## src/rtl/oursring_resp_ppln.sv

```systemverilog
// rtl/oursring_resp_ppln.sv - B/R response register slice with inline 2-entry skid buffers (opt: OURSRING_RESP_PPLN_PERF_EN)

package pygmy_intf_typedef;
    typedef struct packed {
        logic [3:0]  bid;
        logic [1:0]  bresp;
    } oursring_resp_if_b_t;

    typedef struct packed {
        logic [3:0]  rid;
        logic [63:0] rdata;
        logic [1:0]  rresp;
        logic        rlast;
    } oursring_resp_if_r_t;

    localparam int RESP_B_W = $bits(oursring_resp_if_b_t);
    localparam int RESP_R_W = $bits(oursring_resp_if_r_t);
endpackage

module oursring_resp_ppln
    import pygmy_intf_typedef::*;
#(
    parameter int STALL_CNT_W = 16
) (
    input  logic                   clk,
    input  logic                   rstn,
    input  logic                   i_resp_if_bvalid,
    output logic                   i_resp_if_bready,
    input  logic [RESP_B_W-1:0]    i_resp_if_b,
    input  logic                   i_resp_if_rvalid,
    output logic                   i_resp_if_rready,
    input  logic [RESP_R_W-1:0]    i_resp_if_r,
    output logic                   o_resp_if_bvalid,
    input  logic                   o_resp_if_bready,
    output logic [RESP_B_W-1:0]    o_resp_if_b,
    output logic                   o_resp_if_rvalid,
    input  logic                   o_resp_if_rready,
    output logic [RESP_R_W-1:0]    o_resp_if_r
`ifdef OURSRING_RESP_PPLN_PERF_EN
    ,
    output logic [STALL_CNT_W-1:0] o_b_stall_cnt,
    output logic [STALL_CNT_W-1:0] o_r_stall_cnt
`endif
);

    logic                b_main_vld, b_skid_vld;
    logic [RESP_B_W-1:0] b_main_dat, b_skid_dat;
    logic                r_main_vld, r_skid_vld;
    logic [RESP_R_W-1:0] r_main_dat, r_skid_dat;
    logic                b_push, b_pop, r_push, r_pop;

    assign b_push = i_resp_if_bvalid & ~b_skid_vld;
    assign b_pop  = b_main_vld & o_resp_if_bready;
    assign r_push = i_resp_if_rvalid & ~r_skid_vld;
    assign r_pop  = r_main_vld & o_resp_if_rready;

    // Skid only fills while main is held; it drains into main before new input is taken.
    always_ff @(posedge clk or negedge rstn) begin
        if (!rstn) begin
            b_main_vld <= 1'b0;
            b_main_dat <= '0;
            b_skid_vld <= 1'b0;
            b_skid_dat <= '0;
        end else if (!b_main_vld || b_pop) begin
            if (b_skid_vld) begin
                b_main_vld <= 1'b1;
                b_main_dat <= b_skid_dat;
                b_skid_vld <= 1'b0;
            end else begin
                b_main_vld <= b_push;
                if (b_push) begin
                    b_main_dat <= i_resp_if_b;
                end
            end
        end else if (b_push) begin
            b_skid_vld <= 1'b1;
            b_skid_dat <= i_resp_if_b;
        end
    end

    always_ff @(posedge clk or negedge rstn) begin
        if (!rstn) begin
            r_main_vld <= 1'b0;
            r_main_dat <= '0;
            r_skid_vld <= 1'b0;
            r_skid_dat <= '0;
        end else if (!r_main_vld || r_pop) begin
            if (r_skid_vld) begin
                r_main_vld <= 1'b1;
                r_main_dat <= r_skid_dat;
                r_skid_vld <= 1'b0;
            end else begin
                r_main_vld <= r_push;
                if (r_push) begin
                    r_main_dat <= i_resp_if_r;
                end
            end
        end else if (r_push) begin
            r_skid_vld <= 1'b1;
            r_skid_dat <= i_resp_if_r;
        end
    end

    assign o_resp_if_bvalid = b_main_vld;
    assign o_resp_if_b      = b_main_dat;
    assign i_resp_if_bready = ~b_skid_vld;
    assign o_resp_if_rvalid = r_main_vld;
    assign o_resp_if_r      = r_main_dat;
    assign i_resp_if_rready = ~r_skid_vld;

`ifdef OURSRING_RESP_PPLN_PERF_EN
    logic [STALL_CNT_W-1:0] b_stall_cnt, r_stall_cnt;

    // Saturating counts of cycles where a beat is presented but not taken.
    always_ff @(posedge clk or negedge rstn) begin
        if (!rstn) begin
            b_stall_cnt <= '0;
            r_stall_cnt <= '0;
        end else begin
            if (b_main_vld && !o_resp_if_bready && (b_stall_cnt != '1)) begin
                b_stall_cnt <= b_stall_cnt + 1'b1;
            end
            if (r_main_vld && !o_resp_if_rready && (r_stall_cnt != '1)) begin
                r_stall_cnt <= r_stall_cnt + 1'b1;
            end
        end
    end

    assign o_b_stall_cnt = b_stall_cnt;
    assign o_r_stall_cnt = r_stall_cnt;
`endif

endmodule
```

## config.mk

```make
export PLATFORM = ihp-sg13g2
export DESIGN_NAME = oursring_resp_ppln
export DESIGN_NICKNAME = d
export VERILOG_FILES = /design/src/rtl/oursring_resp_ppln.sv
export SDC_FILE = /design/constraint.sdc
export NUM_CORES = 1
export LEC_CHECK = 0
export BUFFER_PORTS_ARGS = -buffer_cell sg13g2_buf_1
export CAP_MARGIN = 40
export CORE_MARGIN = 20
export CORE_UTILIZATION = 48
export CTS_CLUSTER_DIAMETER = 80
export DETAILED_ROUTE_END_ITERATION = 7
export HOLD_SLACK_MARGIN = 0.15
export PLACE_DENSITY = 0.8
export SLEW_MARGIN = 20
export SYNTH_ARGS = -nofsm -noshare
export SYNTH_HDL_FRONTEND = slang
export SYNTH_SLANG_ARGS = --single-unit
```

## constraint.sdc

```tcl
create_clock -name clk -period 1.2 [get_ports clk]
set_input_delay 0.12 -clock clk [delete_from_list [all_inputs] [get_ports clk]]
set_output_delay 0.12 -clock clk [all_outputs]
set_load 0.005 [all_outputs]
```

==> results of run 1 <==
==> flip-flops by register name, indices dropped and copies added (netlist names) <==
| register | cells |
|---|---|
| o_resp_if_r | 71 |
| r_skid_dat | 71 |
| b_skid_dat | 6 |
| o_resp_if_b | 6 |
| b_skid_vld | 1 |
| o_resp_if_bvalid | 1 |
| o_resp_if_rvalid | 1 |
| r_skid_vld | 1 |
==> metrics by stage <==
step	instances	hold WS [ns]	total power [W]	cell area [um2]	utilization, %
after floorplan	431	0.217	0.0102	12700	-
after global placement	640	0.284	0.0109	14000	54.3
after detailed placement	640	0.295	0.0110	14000	54.3
after CTS	775	0.295	0.0169	16900	65.5
after global routing	775	0.270	0.0175	16900	65.6
final	775	0.302	0.0169	16900	65.6
==> cells by family after synthesis <==
logic type | synth area share [%]
DFF | 60.9
and+or+nand+nor | 0.971
buffers and inverters | 5.14
muxes | 33.0
==> where the power goes <==
group,internal [W],switching (W),total (W)
registers,0.00865,0.000444,0.00909
logic,0.00134,0.000751,0.00209
clock network,0.00396,0.00173,0.00568
total,0.0139,0.00292,0.0169
==> placed cells by master, fill, tap and decap left out, drive strengths merged <==
master       netlist  final
nand2b             2      2
nand3              2      2
buf               26    284
mux2             231    231
dlygate4sd3        0     84
inv                2      4
nor2               6      6
dfrbpq           158    158
nor2b              2      2
nand2              2      2
==> worst max-delay path, delay by kind of cell, from the launching register on <==
family                 cells  cell delay (ns)
multiplexers               1             0.17
flip-flops                 1             0.23
AND/OR/NAND/NOR            2             0.27
buffers and inverters      3             0.34
==> layer usage <==
metal	wire length, um	vias to the layer above	track usage [%]
Metal1	-	2371	-
Metal2	14300	2173	22.0
Metal3	10000	79	11.9
Metal4	464	0	0.0321
Metal5	0	-	0
==> layout make-up <==
class	count	area share, %
clock inverters	2	0.0645
clock buffers	49	8.91
multi-input cells	245	25.6
flip-flops and latches	158	45.8
inverters	2	0.0752
repair buffers	319	19.6
==> worst paths after layout <==
check / depth (start not counted) / to / from
max: 6 / o_resp_if_r[20] / r_skid_vld
min: 2 / r_skid_vld / o_resp_if_rvalid
max reg2reg: 6 / o_resp_if_r[20] / r_skid_vld
min reg2reg: 2 / r_skid_vld / o_resp_if_rvalid
max in group asynchronous: 5 / r_skid_dat[10] / rstn
min in group asynchronous: 3 / o_resp_if_r[53] / rstn
==> timing repair <==
item	in CTS	in global routing
endpoints found under the hold margin	161	0
resized for setup	0	3
endpoints found under the setup margin	0	21
hold buffers	84	0
==> impl_summary.txt, run 1 <==
----------------------------------------------------
[CTS]
  CTS tree ... done
  Number of setup buffers added after CTS ... 0
  Root cell of the clock tree ... buf_8
  Number of clock sinks ... 158
  Insertion delay to the later sink of the worst-skew pair ... 0.38 ns
  Clock transition time at the flip-flop clock pins of the worst setup and hold paths ... 0.03 ns
  CTS max path bufs ... 3
  Clock H-tree levels ... 5
  TritonCTS buffer count ... 49

[Layout]
  Nets ... 858
  Area occupied by multi-input gates ... 4310 um2
  Synth-to-Final Area Change ... 32.9%
  Proportion of layout cells with a drive suffix above 1 ... 11.0%
  FF+latch area ... 7740 um2
  Antenna diode count ... 0
  Filler Cells Inserted ... 1,098

[Setup path]
  Cell Chain, Critical Path ... nor2_2 -> nor2_1 -> buf_8 -> buf_8 -> buf_8 -> mux2_1
  Peak fanout along the critical path ... 8
  Largest stage delay on the critical path ... 0.23 ns
  Worst endpoint required time ... 1.45 ns
  Register-to-register path setup slack ... 0.07 ns
  Endpoint class of the critical path ... register
  Critical-path top delay cell ... dfrbpq_1
  Path type of the worst setup path ... reg -> reg
  Worst setup SP type ... register
  CP Data Arrival Time ... 1.38 ns
  Dominant cell type by count on the critical path ... buf_8

[Global routing]
  Wire length of the first global-routing pass ... 38.4 mm
  Vias in the first global route ... 5,210
  Antenna violations before repair ... 0
  Global router's overall resource usage ... 8.20%
  Total gr overflow ... 0
  Pin count of the biggest net entering global routing ... 17

[Drt]
  Detail-routed net length per standard cell ... 31.9 um
  DRC ... 0
  Final Routed Wirelength ... 24.8 mm
  Initial DRC Count ... between 200 and 250
  Via density per instance ... 5.97
  Number of nets with antenna violations after routing ... 0
  Detailed Routing Iterations Pass 1 ... 4
  Total via count in the routed design ... 4,623

[Placement]
  Worst-case setup slack after placement ... 0.0635 ns
  Total half-perimeter wirelength after legalization and detailed placement ... about 18 mm
  Input/output buffers ... about 160
  Final GP Congestion ... around 0.56

[Timing]
  Hold Fails Final Rpt ... 0
  Final count of negative-setup-slack endpoints ... 0
  Final clock period utilization by the worst path ... 94.3%
  Slew at the pin closest to its max-slew limit ... 0.262 ns
  Crit path time final ... between 1 and 1.5 ns
  Relative slew margins ... 89.5%
  Setup ws final ... between 0.06 and 0.07 ns
  Setup repair after global routing missed its margin ... false
  Pins over their fanout limit ... 1
  Fmax ... 883 MHz
  Number of max-slew violations in the final report ... 0
  Post-Route Setup TNS ... 0 ns
  Worst Skew ... 0.0167 ns

[Floorplanning]
  Number of core rows ... 42
  Effective utilization at floorplan ... 49.3%
  Tapcells inserted ... 0
  Total Die Area ... 41,100 um2
  Die extent in x ... 203 um
  I/O pins ... 164
  Floorplan Core Area ... roughly 26,000 um2
  Floorplan die height ... 203 um

[Power and ir drop]
  Total leakage power ... 726 nW
  P per Cell Area ... 998 nW/um2
  Worst ir drop on vdd ... 7.66 mV

[Logic synthesis]
  Top area cells in the synthesized netlist ... dfrbpq_1 61%, mux2_1 33%, buf_16 2.5%, buf_8 1.9%, buf_2 0.57%
  Top post-synthesis cells by count ... 231 x mux2_1, 158 x dfrbpq_1, 10 x buf_8
  Syn Area/Cell ... 29.5 um2
  Mapped Cells ... between 400 and 500
  Flops & latches, synth ... around 160
  Most numerous cell in the Yosys netlist ... mux2_1
  Synthesized Nets ... 514
  Share of the synthesized area in the top cell type ... 60.9%
  Number of library cell types mapped by synthesis ... 15
  Yosys top cell by area ... dfrbpq_1
  Ys Warns ... 1
  Seq/Total Area, Yosys ... 60.9%
  Top_reg_cell synth ... dfrbpq_1
  Post-synthesis instance area ... about 13,000 um2

[Status]
  Violations in the final reports ... max-fanout violations
  Outcome ... finished with violations

[Hold path]
  Class of the most critical hold timing path ... reg -> reg

[Job]
  Maximum Capacitance Violations ... 0

----------------------------------------------------
Power figures use the tool's default switching activity.
==> run 2: changes to the inputs <==
ABC_AREA = 1   (was not set)
PLACE_DENSITY = 0.78   (was 0.8)
SLEW_MARGIN = 15   (was 20)
==> run 2 against run 1 <==
Effect of this change: register-to-register slack is essentially flat; largest power group unchanged; clock skew shrank 0.0099 ns; synthesized cell count grew 120%; the run still ends with max-fanout violations unresolved; total power shrank 1.3%; utilization shrank 2.9 points; cell count grew 69%; worst setup slack lost 0.026 ns.
==> impl_summary.txt, run 2 <==
----------------------------------------------------
[Logic synthesis]
  Synthesized Nets ... 1,018 (+98%)
  Yosys top cell by area ... dfrbpq_1
  Syn Area/Cell ... 16.2 um2 (-45%)
  Share of the synthesized area in the top cell type ... 51.2% (-9.8 points)
  Flops & latches, synth ... 158 (unchanged)
  Post-synthesis instance area ... 15,100 um2 (+19%)
  Seq/Total Area, Yosys ... 51.2% (-9.8 points)
  Ys Warns ... 1 (unchanged)
  Most numerous cell in the Yosys netlist ... nand2_1
  Number of library cell types mapped by synthesis ... 13 (-2)
  Top_reg_cell synth ... dfrbpq_1
  Top area cells in the synthesized netlist ... dfrbpq_1 51%, nand2_1 20%, nand2_2 15%, buf_16 4.8%, nand3_1 4.6%
  Mapped Cells ... 935 (+120%)
  Top post-synthesis cells by count ... 423 x nand2_1, 203 x nand2_2, 158 x dfrbpq_1

[Timing]
  Worst Skew ... 0.00674 ns (-0.00992 ns)
  Setup ws final ... 0.0421 ns (-0.0259 ns)
  Final clock period utilization by the worst path ... 96.5% (+2.2 points)
  Relative slew margins ... 84.7% (-4.8 points)
  Crit path time final ... 1.16 ns (+0.0259 ns)
  Fmax ... 864 MHz (-2.2%)
  Pins over their fanout limit ... 1 (unchanged)
  Min Hold Slack ... 0.266 ns (-0.0366 ns)
  Slew at the pin closest to its max-slew limit ... 0.383 ns (+0.121 ns)
  Number of max-slew violations in the final report ... 0 (unchanged)
  Final count of negative-setup-slack endpoints ... 0 (unchanged)
  Hold Fails Final Rpt ... 0 (unchanged)

[Drt]
  DRC ... 0 (unchanged)
  Final Routed Wirelength ... 31.1 mm (+26%)
  Total via count in the routed design ... 7,017 (+52%)
  Number of nets with antenna violations after routing ... 0 (unchanged)
  Detail-routed net length per standard cell ... 23.7 um (-26%)
  Initial DRC Count ... 299 (+44%)
  Detailed Routing Iterations Pass 1 ... 4 (unchanged)
  Via density per instance ... 5.35 (-10%)

[Setup path]
  Largest stage delay on the critical path ... 0.39 ns (+0.16 ns)
  Peak fanout along the critical path ... 8 (unchanged)
  Endpoint class of the critical path ... register
  Path type of the worst setup path ... in -> reg
  Top delay family on crit path ... buffers and inverters
  Cell Chain, Critical Path ... dlygate4sd3_1 -> buf_1 -> inv_2 -> nor2_2 -> buf_8 -> buf_8 -> nand3_1 -> dlygate4sd3_1 -> nand2_2
  Worst setup SP type ... input pin
  Worst endpoint required time ... 1.45 ns (about the same)
  Critical-path top delay cell ... dlygate4sd3_1
  CP Data Arrival Time ... 1.41 ns (+0.03 ns)
  R2r startpoint ... r_skid_vld
  End of the worst register-to-register path ... r_skid_dat[35]
  Register-to-register path setup slack ... 0.07 ns (about the same)
  Combined buffer and inverter count along the critical path ... 6 (+3)
  Length in cells of the worst reg-to-reg path ... 6 (unchanged)
  Worst path depth ... 9 (+3)

[Floorplanning]
  Total Die Area ... 47,300 um2 (+15%)
  Number of core rows ... 46 (+9.5%)
  Floorplan Core Area ... 30,800 um2 (+20%)
  I/O pins ... 164 (unchanged)
  Tapcells inserted ... 0 (unchanged)
  Die extent in x ... 218 um (+7.3%)
  Effective utilization at floorplan ... 49.1% (-0.21 points)
  Floorplan die height ... 218 um (+7.3%)

[CTS]
  CTS max path bufs ... 3 (unchanged)
  Insertion delay to the later sink of the worst-skew pair ... 0.37 ns (about the same)
  TritonCTS buffer count ... 49 (unchanged)
  Clock transition time at the flip-flop clock pins of the worst setup and hold paths ... 0.03 ns (about the same)
  Number of clock sinks ... 158 (unchanged)
  Root cell of the clock tree ... buf_8
  CTS tree ... done
  Clock H-tree levels ... 5 (unchanged)

[Placement]
  Instance area at placement ... 16,300 um2 (+16%)
  Total half-perimeter wirelength after legalization and detailed placement ... 22.9 mm (+28%)
  Worst-case setup slack after placement ... 0.0638 ns (+0.000370 ns)
  Input/output buffers ... 163 (unchanged)
  Final GP Congestion ... 0.550 (-2.4%)

[Power and ir drop]
  Combinational fraction of design power ... 12.6% (+0.2 points)
  Internal power ... 0.0133 W (-4.3%)
  Overall power ... 0.0166 W (-1.3%)
  Worst ir drop on vdd ... 14.2 mV (+85%)
  Switching power as a share of total power ... 19.8% (+2.5 points)
  P per Cell Area ... 862 nW/um2 (-14%)
  Seq pwr share ... 52.8% (-1.1 points)
  Net switching power figure ... 0.00330 W (+13%)
  Fraction of power consumed by the clock network ... 34.5% (+0.8 points)
  Total leakage power ... 874 nW (+20%)

[Layout]
  Nets ... 1,395 (+63%)
  Most common library cell in the layout ignoring fill and taps ... nand2_1
  Antenna diode count ... 0 (unchanged)
  Post-route cell area ... 19,300 um2 (+14%)
  Most used cells in the layout excluding fill and tap cells ... 423 x nand2_1, 244 x buf_1, 203 x nand2_2
  Proportion of layout cells with a drive suffix above 1 ... 23.6% (+13 points)
  Synth-to-Final Area Change ... 27.6%
  Final core utilization ... 62.7% (-2.9 points)

[Job]
  Maximum Capacitance Violations ... 0 (unchanged)

[Status]
  Outcome ... finished with violations
  Violations in the final reports ... max-fanout violations

[Global routing]
  Vias in the first global route ... 7,444 (+43%)
  Global router's overall resource usage ... 8.83% (+0.62 points)
  Pin count of the biggest net entering global routing ... 17 (unchanged)
  Antenna violations before repair ... 0 (unchanged)
  Total gr overflow ... 0 (unchanged)
  Wire length of the first global-routing pass ... 49.6 mm (+29%)

[Hold path]
  Class of the most critical hold timing path ... in -> async

----------------------------------------------------
[run 2: kinds of logic (layout without fill, tap and decap cells)]
logic type	count (synthesis)	count (layout)	share of synthesized area, %
simple gates	713	713	40.2
flops	158	158	51.2
buf+inv	64	441	8.68
[run 2: repair_timing]
item,CTS,global route
hold buffers,91,0
resized for setup,1,3
pin swaps,0,1
endpoints found under the setup margin,1,3
setup buffers,0,1
endpoints found under the hold margin,158,0
gates cloned,0,0
[run 2: area by class of cell]
| cell class | count | area, um2 |
|---|---|---|
| clock buffers | 49 | 1500 |
| clock inverters | 2 | 10.9 |
| fillers | 1560 | 11500 |
| inverters | 8 | 59.9 |
| multi-input cells | 713 | 6080 |
| flip-flops and latches | 158 | 7740 |
| repair buffers | 382 | 3920 |
[run 2: power by group through the flow]
stage,Sequential (W),Combinational (W),Clock [W]
3_5_place_dp,0.00883,0.00192,0
4_1_cts,0.00879,0.00211,0.00579
6_report,0.00879,0.00210,0.00574
5_1_grt,0.00887,0.00236,0.00605
3_3_place_gp,0.00882,0.00186,0
2_1_floorplan,0.00876,0.00131,0
[run 2: per-layer routing]
metal   GRT usage [%]  vias up  wire [um]
Metal4              0        0        502
Metal1              -     3761          -
Metal2           23.1     3156      17700
Metal5              0        -          0
Metal3           13.3      100      13000
[run 2: worst register-to-register path, stage by stage (launching register included)]
cell           delay (ns)
dfrbpq_2             0.24
nor2_2               0.10
buf_8                0.11
buf_8                0.08
nand3_1              0.06
dlygate4sd3_1        0.39
nand2_2              0.04
[run 2: worst max path at each step]
stage                                   to  slack, ns              from
final                       r_skid_dat[35]       0.04  i_resp_if_rvalid
after global routing        r_skid_dat[35]      -0.01        r_skid_vld
after CTS                 i_resp_if_rready       0.02        r_skid_vld
after detailed placement   o_resp_if_r[44]       0.06        r_skid_vld
after global placement     o_resp_if_r[59]       0.12        r_skid_vld
after floorplan            o_resp_if_r[57]       0.37        r_skid_vld
[run 2: stage by stage]
step | cells | setup TNS (ns)
after global routing | 1312 | -0.0139
final | 1312 | 0
after floorplan | 935 | 0
after CTS | 1311 | 0
after global placement | 1169 | 0
after detailed placement | 1169 | 0
==> run 3: changes to the inputs <==
CORE_UTILIZATION = 40   (was 48)
PLACE_DENSITY = 0.68   (was 0.78)
SLEW_MARGIN = not set   (was 15)
==> run 3 against run 2 <==
Effect of this change: the flow still finishes with violations (max-fanout violations); clock power is essentially flat; sequential power hardly changed; cell count up 0.30%; routed wire length barely moved; combinational power about the same; worst setup slack gained 0.028 ns; utilization fell by 10 points; sequential share of layout area hardly changed; total power down 0.34%; worst hold slack gained 0.013 ns; sequential cell count did not move; maximum frequency up 2.5%; critical path type unchanged.
==> impl_summary.txt, run 3 (same netlist as run 2, synthesis figures left out) <==
----------------------------------------------------
[Power and ir drop]
  Total leakage power ... 1230 nW (+40%)
  Worst ir drop on vdd ... 15.5 mV (+8.9%)
  P per Cell Area ... 859 nW/um2 (-0.30%)
  Seq pwr share ... 52.9% (about the same)
  Fraction of power consumed by the clock network ... 34.4% (about the same)
  Combinational fraction of design power ... 12.6% (about the same)
  Net switching power figure ... 0.00324 W (-1.8%)
  Internal power ... 0.0133 W (about the same)
  Switching power as a share of total power ... 19.5% (-0.30 points)

[Floorplanning]
  Tapcells inserted ... 0 (unchanged)
  Floorplan die height ... 234 um (+7.8%)
  Total Die Area ... 55,000 um2 (+16%)
  Number of core rows ... 50 (+8.7%)
  Floorplan Core Area ... 36,700 um2 (+19%)
  Effective utilization at floorplan ... 41.3% (-7.8 points)
  I/O pins ... 164 (unchanged)
  Die extent in x ... 234 um (+7.8%)

[CTS]
  Number of clock sinks ... 158 (unchanged)
  Clock transition time at the flip-flop clock pins of the worst setup and hold paths ... 0.03 ns (about the same)
  Insertion delay to the later sink of the worst-skew pair ... 0.37 ns (about the same)
  CTS max path bufs ... 3 (unchanged)
  Root cell of the clock tree ... buf_8
  TritonCTS buffer count ... 49 (unchanged)
  CTS tree ... done
  Clock H-tree levels ... 5 (unchanged)

[Global routing]
  Metal4 track demand over resource ... 0.0958% (+0.096 points)
  Metal2 usage ... 19.1% (-4.0 points)
  Global router's overall resource usage ... 7.60% (-1.2 points)
  Total gr overflow ... 0 (unchanged)
  Vias in the first global route ... 7,497 (+0.71%)
  Pin count of the biggest net entering global routing ... 17 (unchanged)
  Antenna violations before repair ... 0 (unchanged)
  Wire length of the first global-routing pass ... 48.9 mm (-1.3%)
  Busiest layer in global routing ... Metal2
  Routing usage on Metal3 ... 12.0% (-1.3 points)

[Placement]
  Worst-case setup slack after placement ... 0.0406 ns (-0.0233 ns)
  Total half-perimeter wirelength after legalization and detailed placement ... 23.5 mm (+2.4%)
  Final GP Congestion ... 0.524 (-4.7%)
  Cell Count Post-Placement ... 1,177 (+0.68%)
  Input/output buffers ... 163 (unchanged)

[Timing]
  Pins over their fanout limit ... 1 (unchanged)
  Hold Fails Final Rpt ... 0 (unchanged)
  Fmax ... 885 MHz (+2.5%)
  Number of max-slew violations in the final report ... 0 (unchanged)
  Post-Route Setup TNS ... 0 ns (unchanged)
  Final count of negative-setup-slack endpoints ... 0 (unchanged)
  Crit path time final ... 1.13 ns (-0.0279 ns)
  Setup repair after global routing missed its margin ... false
  Setup ws final ... 0.0700 ns (+0.0279 ns)
  Worst Skew ... 0.0127 ns (+0.00595 ns)
  Slew at the pin closest to its max-slew limit ... 0.310 ns (-0.0725 ns)
  Final clock period utilization by the worst path ... 94.2% (-2.3 points)
  Relative slew margins ... 87.6% (+2.9 points)

[Layout]
  Number of non-filler instances in the completed layout ... 1,316 (+0.30%)
  Filler Cells Inserted ... 2,088 (+34%)
  Antenna diode count ... 0 (unchanged)
  Most used cells in the layout excluding fill and tap cells ... 423 x nand2_1, 245 x buf_1, 203 x nand2_2
  Most common library cell in the layout ignoring fill and taps ... nand2_1
  Synth-to-Final Area Change ... 27.6% (about the same)
  Proportion of layout cells with a drive suffix above 1 ... 24.0% (+0.38 points)
  Nets ... 1,399 (+0.29%)

[Drt]
  Number of nets with antenna violations after routing ... 0 (unchanged)
  Via density per instance ... 5.21 (-2.5%)
  DRC ... 0 (unchanged)
  Final Routed Wirelength ... 31.1 mm (about the same)
  Initial DRC Count ... 236 (-21%)
  Detail-routed net length per standard cell ... 23.7 um (-0.36%)
  Total via count in the routed design ... 6,861 (-2.2%)
  Detailed Routing Iterations Pass 1 ... 4 (unchanged)

[Setup path]
  Path type of the worst setup path ... in -> reg
  Crit path launch ... i_resp_if_rvalid
  Endpoint class of the critical path ... register
  Worst endpoint required time ... 1.45 ns (about the same)
  CP Data Arrival Time ... 1.38 ns (-0.03 ns)
  R2r startpoint ... o_resp_if_bvalid
  Worst setup SP type ... input pin
  Peak fanout along the critical path ... 8 (unchanged)

[Status]
  Violations in the final reports ... max-fanout violations
  Outcome ... finished with violations

[Job]
  Maximum Capacitance Violations ... 0 (unchanged)

[Hold path]
  Class of the most critical hold timing path ... in -> async

----------------------------------------------------
-- run 3: changes by cell type in the layout (fill, tap and decap cells not counted), sizes merged --
cell and delta:
dlygate4sd3 -3, buf +7
-- run 3: layer usage --
layer / vias to the layer above / wire length [um]
Metal5: - / 0
Metal4: 0 / 506
Metal3: 69 / 13600
Metal2: 3032 / 17000
Metal1: 3760 / -
-- run 3: worst paths after layout --
kind | to | slack (ns) | cells after the start
worst min-delay path | o_resp_if_rvalid | 0.28 | 2
worst max-delay path | r_skid_dat[62] | 0.07 | 8
worst min register to register | r_skid_dat[32] | 0.29 | 2
worst max register to register | b_skid_dat[4] | 0.11 | 5
min in group clk | r_skid_dat[32] | 0.29 | 2
max in group asynchronous | o_resp_if_r[56] | 0.68 | 3
-- run 3: layout make-up --
cell class / count / area, um2 / share of cell area (%)
multi-input combinational: 713 / 6080 / 31.5
sequential: 158 / 7740 / 40.1
clock inverter: 2 / 10.9 / 0.0564
timing repair buffer: 386 / 3910 / 20.3
inverter: 8 / 59.9 / 0.310
clock buffer: 49 / 1500 / 7.79
-- run 3: what timing repair did --
| action | in CTS | in global routing |
|---|---|---|
| endpoints found under the setup margin | 1 | 45 |
| hold endpoints to repair | 158 | 0 |
| hold buffers | 88 | 0 |
| pin swaps | 0 | 0 |
| setup buffers | 0 | 0 |
| resized for setup | 6 | 8 |
-- run 3: power by group through the flow --
stage | Clock (W) | Combinational, W | Sequential [W]
floorplan | 0 | 0.00131 | 0.00876
global placement | 0 | 0.00190 | 0.00881
detailed placement | 0 | 0.00194 | 0.00882
CTS | 0.00580 | 0.00213 | 0.00878
global route | 0.00604 | 0.00237 | 0.00886
finish | 0.00571 | 0.00210 | 0.00878
-- run 3: worst max-delay path: stages --
cell and delay [ns]:
dlygate4sd3_1 0.34, buf_1 0.13, inv_2 0.05, nor2_2 0.12
buf_1 0.19, buf_1 0.20, nand3_1 0.17, nand2_2 0.06
-- run 3: metrics by stage --
stage	hold slack [ns]	instance area [um2]	total power [W]	utilization [%]
2_1_floorplan	0.217	15100	0.0101	-
3_3_place_gp	0.276	16300	0.0107	44.5
3_5_place_dp	0.279	16300	0.0108	44.5
4_1_cts	0.287	19300	0.0167	52.6
5_1_grt	0.276	19300	0.0173	52.7
6_report	0.279	19300	0.0166	52.7
